--- src/rtl/line_cache.sv ---
// Direct-mapped, write-through, no-write-allocate cache with 4-word lines.
// Misses fill a whole line from a multi-cycle memory. Writes go straight
// through to memory and update the cached word only when the line is present.
module line_cache #(
  parameter int WORD_SIZE = 16,
  parameter int NUM_LINES = 8
) (
  input  logic                   clk,
  input  logic                   reset,
  input  logic                   cpu_read,
  input  logic                   cpu_write,
  input  logic [WORD_SIZE-1:0]   cpu_addr,
  input  logic [WORD_SIZE-1:0]   cpu_wdata,
  output logic [WORD_SIZE-1:0]   cpu_rdata,
  output logic                   cpu_ready,
  output logic                   mem_read,
  output logic                   mem_write,
  output logic [WORD_SIZE-1:0]   mem_addr,
  output logic [WORD_SIZE-1:0]   mem_wdata,
  input  logic [4*WORD_SIZE-1:0] mem_rdata,
  input  logic                   mem_ack,
  output logic [WORD_SIZE-1:0]   num_hit,
  output logic [WORD_SIZE-1:0]   num_access
);

  localparam int IDX_W = $clog2(NUM_LINES);
  localparam int TAG_W = WORD_SIZE - 2 - IDX_W;

  typedef enum logic [1:0] {IDLE, FILL, WRITE} state_t;

  state_t               state, state_next;
  logic [NUM_LINES-1:0] valid;
  logic [TAG_W-1:0]     tags  [NUM_LINES];
  logic [WORD_SIZE-1:0] words [NUM_LINES][4];
  logic                 fill_pending;
  logic [WORD_SIZE-1:0] addr_q;
  logic [WORD_SIZE-1:0] wdata_q;

  logic [1:0]           cpu_off, req_off;
  logic [IDX_W-1:0]     cpu_idx, req_idx;
  logic [TAG_W-1:0]     cpu_tag, req_tag;
  logic                 cpu_hit, req_hit, accept;

  // The outstanding request is decoded from the latched address so the
  // fill / write-through target cannot drift while the CPU stalls.
  assign cpu_off = cpu_addr[1:0];
  assign cpu_idx = cpu_addr[2 +: IDX_W];
  assign cpu_tag = cpu_addr[WORD_SIZE-1 -: TAG_W];
  assign req_off = addr_q[1:0];
  assign req_idx = addr_q[2 +: IDX_W];
  assign req_tag = addr_q[WORD_SIZE-1 -: TAG_W];
  assign cpu_hit = valid[cpu_idx] && (tags[cpu_idx] == cpu_tag);
  assign req_hit = valid[req_idx] && (tags[req_idx] == req_tag);
  assign accept  = cpu_ready && (cpu_read || cpu_write);

  assign mem_addr  = addr_q;
  assign mem_wdata = wdata_q;

  // State register
  always_ff @(posedge clk) begin
    if (reset) state <= IDLE;
    else       state <= state_next;
  end

  // Next-state logic; a write wins over a simultaneous read
  always_comb begin
    state_next = state;
    case (state)
      IDLE: begin
        if (cpu_write)                state_next = WRITE;
        else if (cpu_read && !cpu_hit) state_next = FILL;
      end
      FILL:    if (mem_ack) state_next = IDLE;
      WRITE:   if (mem_ack) state_next = IDLE;
      default: state_next = IDLE;
    endcase
  end

  // Output logic: read hits and write acks complete combinationally
  always_comb begin
    cpu_ready = 1'b0;
    cpu_rdata = '0;
    mem_read  = 1'b0;
    mem_write = 1'b0;
    case (state)
      IDLE: begin
        if (!reset && cpu_read && !cpu_write && cpu_hit) begin
          cpu_ready = 1'b1;
          cpu_rdata = words[cpu_idx][cpu_off];
        end
      end
      FILL:  mem_read = 1'b1;
      WRITE: begin
        mem_write = 1'b1;
        if (!reset && mem_ack) cpu_ready = 1'b1;
      end
      default: ;
    endcase
  end

  // Request latch, valid bits, fill-pending flag and statistics counters
  always_ff @(posedge clk) begin
    if (reset) begin
      addr_q       <= '0;
      wdata_q      <= '0;
      valid        <= '0;
      fill_pending <= 1'b0;
      num_hit      <= '0;
      num_access   <= '0;
    end else begin
      if (state == IDLE) begin
        if (cpu_write) begin
          addr_q  <= cpu_addr;
          wdata_q <= cpu_wdata;
        end else if (cpu_read && !cpu_hit) begin
          addr_q <= {cpu_addr[WORD_SIZE-1:2], 2'b00};
        end
      end
      if (state == FILL && mem_ack) begin
        valid[req_idx] <= 1'b1;
        fill_pending   <= 1'b1;
      end
      if (accept) begin
        num_access   <= num_access + 1'b1;
        fill_pending <= 1'b0;
        if ((state == IDLE && !fill_pending) || (state == WRITE && req_hit))
          num_hit <= num_hit + 1'b1;
      end
    end
  end

  // Tag and data arrays: line fill on read ack, word update on write-hit ack
  always_ff @(posedge clk) begin
    if (state == FILL && mem_ack) begin
      tags[req_idx] <= req_tag;
      for (int unsigned k = 0; k < 4; k++)
        words[req_idx][k] <= mem_rdata[k*WORD_SIZE +: WORD_SIZE];
    end else if (state == WRITE && mem_ack && req_hit) begin
      words[req_idx][req_off] <= wdata_q;
    end
  end

endmodule

--- config.mk ---
export PLATFORM = asap7
export DESIGN_NAME = line_cache
export DESIGN_NICKNAME = d
export VERILOG_FILES = /design/src/rtl/line_cache.sv
export SDC_FILE = /design/constraint.sdc
export NUM_CORES = 1
export LEC_CHECK = 0
export BUFFER_PORTS_ARGS = -buffer_cell BUFx2_ASAP7_75t_R
export CORE_UTILIZATION = 56
export CORNER = TC
export CTS_CLUSTER_DIAMETER = 10
export DETAILED_ROUTE_END_ITERATION = 10
export PLACE_DENSITY = 0.79
export RECOVER_POWER = 100
export SLEW_MARGIN = 10
export SYNTH_ARGS = -nofsm -noshare
export SYNTH_HDL_FRONTEND = slang
export SYNTH_SLANG_ARGS = --single-unit
--- constraint.sdc ---
# times in ps, capacitances in fF
create_clock -name clk -period 445 [get_ports clk]
set_input_delay 22.25 -clock clk [delete_from_list [all_inputs] [get_ports clk]]
set_output_delay 22.25 -clock clk [all_outputs]
set_load 1 [all_outputs]
==> metrics.txt, run 1 <==
Post-Route WL=13.35 mm; CTS tree=built; 1st-pass router iterations=7; Final #Nets=3928; Peak supply drop=0.004407 V; post-route design area=539.1 µm²; number of buffers added on ports=between 150 and 200; gr usage total=15.45%; Layout area overhead=10.04%; RSZ-0062 raised after global routing=yes; Die Wd=about 32 µm; PD cells=11330 nW/µm²; Fin Hold WS=2.109 ps; DP Area=around 500 µm²; M4 Use GR=between 4 and 5%; Filler Cells Inserted=4083; root buffer cell=BUFx8; starting density of the core=56.35%; Tmin final=518.1 ps; Final HPWL DP=8.316 mm; worst r2r dst=words[7][59]$_DFFE_PP_; WL M2=4.416 mm; Pins Over Slew Limit=0; M3 wire length=6.426 mm; vias in the first global route=31460; pin count of the biggest net entering global routing=150; fin worst setup slack=-73.09 ps; crit path DAT=601 ps; Synth Warn #=1; routed via count=36800; Core Region=about 870 µm²; busiest grt layer=M2; flop2flop setup slack=-73 ps; setup_tns=-33556 ps; Remaining DRCs=0; Sink Count=678; M3 Use GR=a little under a third; gr ovfl total=0; Synth cell types=40; die area=997.0 µm²; Worst Reg-to-Reg Cells=14; Final Cycle Share=116.4%; clk slew on worst S/H paths=19 ps; commonest non-fill, non-tap cells in the layout=DFFHQNx1 (678), OAI22x1 (512), NAND2x1 (373), BUFx2 (342), INVx1 (288); gp weighted congestion=0.6013; outcome=finished with violations; synthesized area=489.9 µm²; Finish-stage setup viols=547; CTS H-Tree Depth=2; commonest non-fill, non-tap cell in the layout=DFFHQNx1; initial DRC count=830; M4 wire len=2.188 mm; later-pin clock latency in the skew report=about 100 ps; Yosys top cell area share=40.36%; Min-Delay Path Class=input port to flip-flop; Tightest Pin Transition=between 200 and 300 ps; cell taking the most area after synthesis=DFFHQNx1; critical path endpoint category=flip-flop; number of max-cap violations=0; Crit Path Category=flip-flop to flip-flop; Fin Clk Skew=12.04 ps; row count=109; Vias/cell=between 8 and 9; routing usage on M2=36.88%; Final Hold Viols=0; CP max FO=8; Max Root-Sink Buffers=3; Die H=31.58 µm; Synth Net Count=around 3700; I/O pin count=184; fraction of layout cells with a size suffix above 1=between 30% and 40%; max_slew headroom=13.75%; number of CTS-inserted buffers=39; Synth Instances=3575; worst slack, placed=-41.35 ps; Critical Path Source Type=flip-flop; sequential area share after synthesis=40.36%; Final ANT Viol Nets=0; Critical Path RT=528 ps; failing checks=setup timing; n_diodes=0; syn avg cell area=approximately 0.14 µm²; first-pass GRT wire length=around 19 mm; Lkg Pwr=roughly 470 nW; synthesized flop and latch total=678; Fmax achieved=1930 MHz; routed len/inst=roughly 3.2 µm; CP endpoint=words[7][59]$_DFFE_PP_; Area contributors post-synth=DFFHQNx1 (40%), OAI22x1 (15%), NAND2x1 (6.7%), OA211x2 (6.6%), OA21x2 (4.3%)
## power breakdown
part	total, mW	internal (mW)	leakage, nW	switching [mW]
sequential	3.13	2.70	155	0.431
combinational	1.56	0.862	294	0.702
clock	1.41	0.739	25.6	0.674
total	6.11	4.30	474	1.81
## routing by layer
| layer | vias up | part of all wire (%) |
|---|---|---|
| M1 | 13180 | - |
| M2 | 20010 | 33 |
| M3 | 3304 | 48 |
| M4 | 300 | 16 |
| M5 | 8 | 2.3 |
| M6 | 2 | 0.022 |
| M7 | - | 0 |
## worst min path at each step
stage,start,to,slack [ps],depth (start not counted)
after floorplan,cpu_write,state[0]$_SDFFE_PP0P_,40,2
after global placement,words[1][17]$_DFFE_PP_,words[1][17]$_DFFE_PP_,51,1
after detailed placement,words[5][16]$_DFFE_PP_,words[5][16]$_DFFE_PP_,51,1
after CTS,mem_rdata[29],words[0][45]$_DFFE_PP_,0.4,5
after global routing,mem_rdata[36],words[5][20]$_DFFE_PP_,1,5
final,mem_rdata[51],words[1][3]$_DFFE_PP_,2,5
## what timing repair did
item | 4_1_cts | 5_1_grt
setup buffers | 15 | 4
endpoints found under the hold margin | 551 | 1
setup endpoints to repair | 529 | 545
gates cloned | 18 | 6
pin swaps | 78 | 45
resized for setup | 84 | 19
hold buffers | 154 | 1
## state kept, by name (all words and copies together), names as in the netlist, named ones only
signal,flops
tags,88
state,2
words,512
valid,8
num_access,16
mem_addr,16
num_hit,16
fill_pending,1
mem_wdata,16
## final cells by class
| type | instances | area, µm² | share of cell area (%) |
|---|---|---|---|
| multi-input combinational | 2227 | 248.8 | 46.16 |
| sequential | 678 | 197.7 | 36.68 |
| timing repair buffer | 588 | 54.24 | 10.06 |
| clock buffer | 60 | 15.35 | 2.848 |
| inverter | 293 | 12.98 | 2.407 |
| tap | 273 | 7.961 | 1.477 |
| clock inverter | 10 | 1.997 | 0.3706 |
## cell families (layout without fill, tap and decap cells)
| kind of cell | count (synthesis) | count (layout) | share of synthesized area (%) |
|---|---|---|---|
| flip-flops | 678 | 678 | 40.36 |
| AND/OR/NAND/NOR | 866 | 866 | 15.85 |
| AO/OA/AOI/OAI | 1347 | 1347 | 34.25 |
| XOR/XNOR | 14 | 14 | 0.4673 |
| buffers and inverters | 670 | 951 | 9.069 |
## synthesized netlist by cell type (all sizes together)
master / number
AND2: 130
AND3: 64
AND4: 12
AND5: 14
AO21: 154
AO211: 18
AO31: 3
AO32: 13
AO33: 5
AOI21: 58
AOI211: 8
AOI22: 2
AOI221: 1
BUF: 377
DFFHQN: 678
INV: 293
NAND2: 373
NAND3: 5
NOR2: 38
NOR3: 4
OA21: 208
OA211: 277
OA33: 2
OAI21: 86
OAI22: 512
OR2: 27
OR3: 170
OR4: 13
OR5: 16
XNOR2: 14
## stage by stage
step	cells	util, %	total power [mW]
after floorplan	3575	-	4.441
after global placement	3861	57.87	4.661
after detailed placement	3861	57.87	4.682
after CTS	4118	61.88	6.075
after global routing	4129	62.01	6.234
final	4129	62.01	6.108
## critical path, stage by stage (launching register included)
cell and delay (ps):
DFFHQNx1 68, INVx2 26, BUFx6f 28, AO211x2 25, OA211x2 36, OR3x1 35, AO211x2 26, OR5x1 52
BUFx3 27, OR5x1 44, BUFx3 28, BUFx12f 21, AOI21x1 27, BUFx3 40, OAI22x1 13
Note: power is estimated with default switching activity, not from simulation.
==> run 2: changes to the inputs <==
Settings changed: SKIP_CTS_REPAIR_TIMING from default to 1.
==> run 2 against run 1 <==
Effect of this change: the flow still finishes with violations (setup timing); first-iteration DRC count fell by 5.2%; clock power hardly changed; fmax decreased by 2.0%; power about the same; critical path type unchanged; critical endpoint is now words[4][29]$_DFFE_PP_.
==> metrics.txt, run 2 (same netlist as run 1, synthesis figures left out) <==
Crit Path Category=flip-flop to flip-flop; RSZ-0062 raised after global routing=yes; critical path endpoint category=flip-flop; vias in the first global route=30290 (-3.7%); CTS H-Tree Depth=2 (unchanged); gr usage total=14.91% (-0.54 points); Layout Utilization=61.88% (-0.13 points); Layout area overhead=9.813%; Critical Path, Cell by Cell=INVx2, BUFx6f, AO211x2, OA211x2, OR3x1, AO211x2, OR5x1, BUFx3, OR5x2, BUFx6f, AOI21x1, BUFx6f, OAI22x1; gr ovfl total=0 (unchanged); Post-Route WL=13.31 mm (-0.23%); Critical Path Source Type=flip-flop; Final #Nets=3915 (-0.33%); starting density of the core=56.35% (unchanged); Tmin final=528.7 ps (+10.61 ps); max_slew headroom=1.172% (-13 points); number of buffers added on ports=183 (unchanged); initial DRC count=787 (-5.2%); Tightest Pin Transition=316.2 ps (+40.25 ps); largest stage delay on the critical path=71 ps (+3 ps); Remaining DRCs=0 (unchanged); Final HPWL DP=8.316 mm (unchanged); max reg flops=512 (unchanged); Finish-stage setup viols=548 (+0.18%); clk slew on worst S/H paths=18 ps (about the same); die area=997.0 µm² (unchanged); I/O pin count=184 (unchanged); Sink Count=678 (unchanged); commonest non-fill, non-tap cells in the layout=DFFHQNx1 (678), OAI22x1 (512), NAND2x1 (373), BUFx2 (328), INVx1 (288); pin count of the biggest net entering global routing=150 (unchanged); gp weighted congestion=0.6013 (unchanged); Vias/cell=8.909 (about the same); Fmax achieved=1891 MHz (-2.0%); number of CTS-inserted buffers=39 (unchanged); Die Wd=31.58 µm (unchanged); failing checks=setup timing; Final Hold Viols=0 (unchanged); number of max-cap violations=0 (unchanged); routed len/inst=3.235 µm (about the same); later-pin clock latency in the skew report=99 ps (about the same); Final ANT Viol Nets=0 (unchanged); Min-Delay Path Class=input port to flip-flop; CTS tree=built; first-pass GRT wire length=18.49 mm (-3.5%); fraction of layout cells with a size suffix above 1=34.95% (-0.19 points); Peak supply drop=0.004443 V (+0.81%); root buffer cell=BUFx8; CP max FO=8 (unchanged); crit path DAT=612 ps (+11 ps); CP dominant cell by count=BUFx6f; n_diodes=0 (unchanged); Fin Hold WS=1.464 ps (-0.6449 ps); register name with the most flops=words; outcome=finished with violations; Final Cycle Share=118.8% (+2.4 points); Cell Count Post-Placement=3861 (unchanged); Die H=31.58 µm (unchanged); Lkg Pwr=472.6 nW (-0.32%); non-filler cells in the finished layout=4116 (-0.31%); Core Region=869.3 µm² (unchanged); Filler Cells Inserted=4087 (+0.098%); 1st-pass router iterations=5 (-2); fin worst setup slack=-83.71 ps (-10.61 ps); routed via count=36670 (-0.36%); Fin Clk Skew=12.52 ps (+0.4782 ps); Max Root-Sink Buffers=3 (unchanged); Max stage delay cell, worst path=OR5x2; Top Registers=words (512), tags (88); Critical Path RT=528 ps (about the same); commonest non-fill, non-tap cell in the layout=DFFHQNx1; row count=109 (unchanged); PD cells=11360 nW/µm² (+0.28%); Pins Over Slew Limit=0 (unchanged)
-- run 2: path summary, 6_finish.rpt --
check	from	endpoint	slack, ps	depth (start not counted)
max	flip-flop	words[4][29]$_DFFE_PP_	-84	13
min	mem_rdata[22]	words[0][38]$_DFFE_PP_	1	5
max reg2reg	flip-flop	words[4][29]$_DFFE_PP_	-84	13
min reg2reg	words[1][11]$_DFFE_PP_	words[1][11]$_DFFE_PP_	51	1
-- run 2: area by class of cell --
class | instances | area, µm² | area share [%]
clock buffer | 60 | 15.35 | 2.854
clock inverter | 10 | 1.997 | 0.3713
inverter | 293 | 12.98 | 2.412
multi-input combinational | 2227 | 248.8 | 46.26
sequential | 678 | 197.7 | 36.75
tap | 273 | 7.961 | 1.480
timing repair buffer | 575 | 53.11 | 9.874
-- run 2: metrics by stage --
stage | worst slack, ps | TNS (ps) | power [mW] | area (µm²)
2_1_floorplan | -15.51 | -3549 | 4.441 | 494.4
3_3_place_gp | -34.83 | -13325 | 4.661 | 503.1
3_5_place_dp | -41.35 | -16166 | 4.682 | 503.1
4_1_cts | -90.97 | -23120 | 6.037 | 520.4
5_1_grt | -85.28 | -38079 | 6.239 | 537.9
6_report | -83.71 | -37444 | 6.112 | 537.9
-- run 2: per-layer routing --
metal | routed length, µm | global-route usage, % | vias to the layer above
M1 | - | - | 13160
M2 | 4420 | 35.78 | 19940
M3 | 6449 | 29.90 | 3286
M4 | 2140 | 4.650 | 278
M5 | 299 | 2.337 | 12
M6 | 4 | 0 | 0
M7 | 0 | 0 | -
-- run 2: where the power goes --
group | leakage (nW) | internal, mW | switching, mW
combinational | 292 | 0.868 | 0.702
clock | 25.6 | 0.739 | 0.673
sequential | 155 | 2.70 | 0.431
total | 473 | 4.31 | 1.81
-- run 2: critical path: cells and delay by family, from the launching register on --
kind | cells | cell delay (ps)
and+or+nand+nor | 3 | 160
buffers and inverters | 5 | 147
AOI/OAI and AO/OA | 5 | 129
DFF | 1 | 69
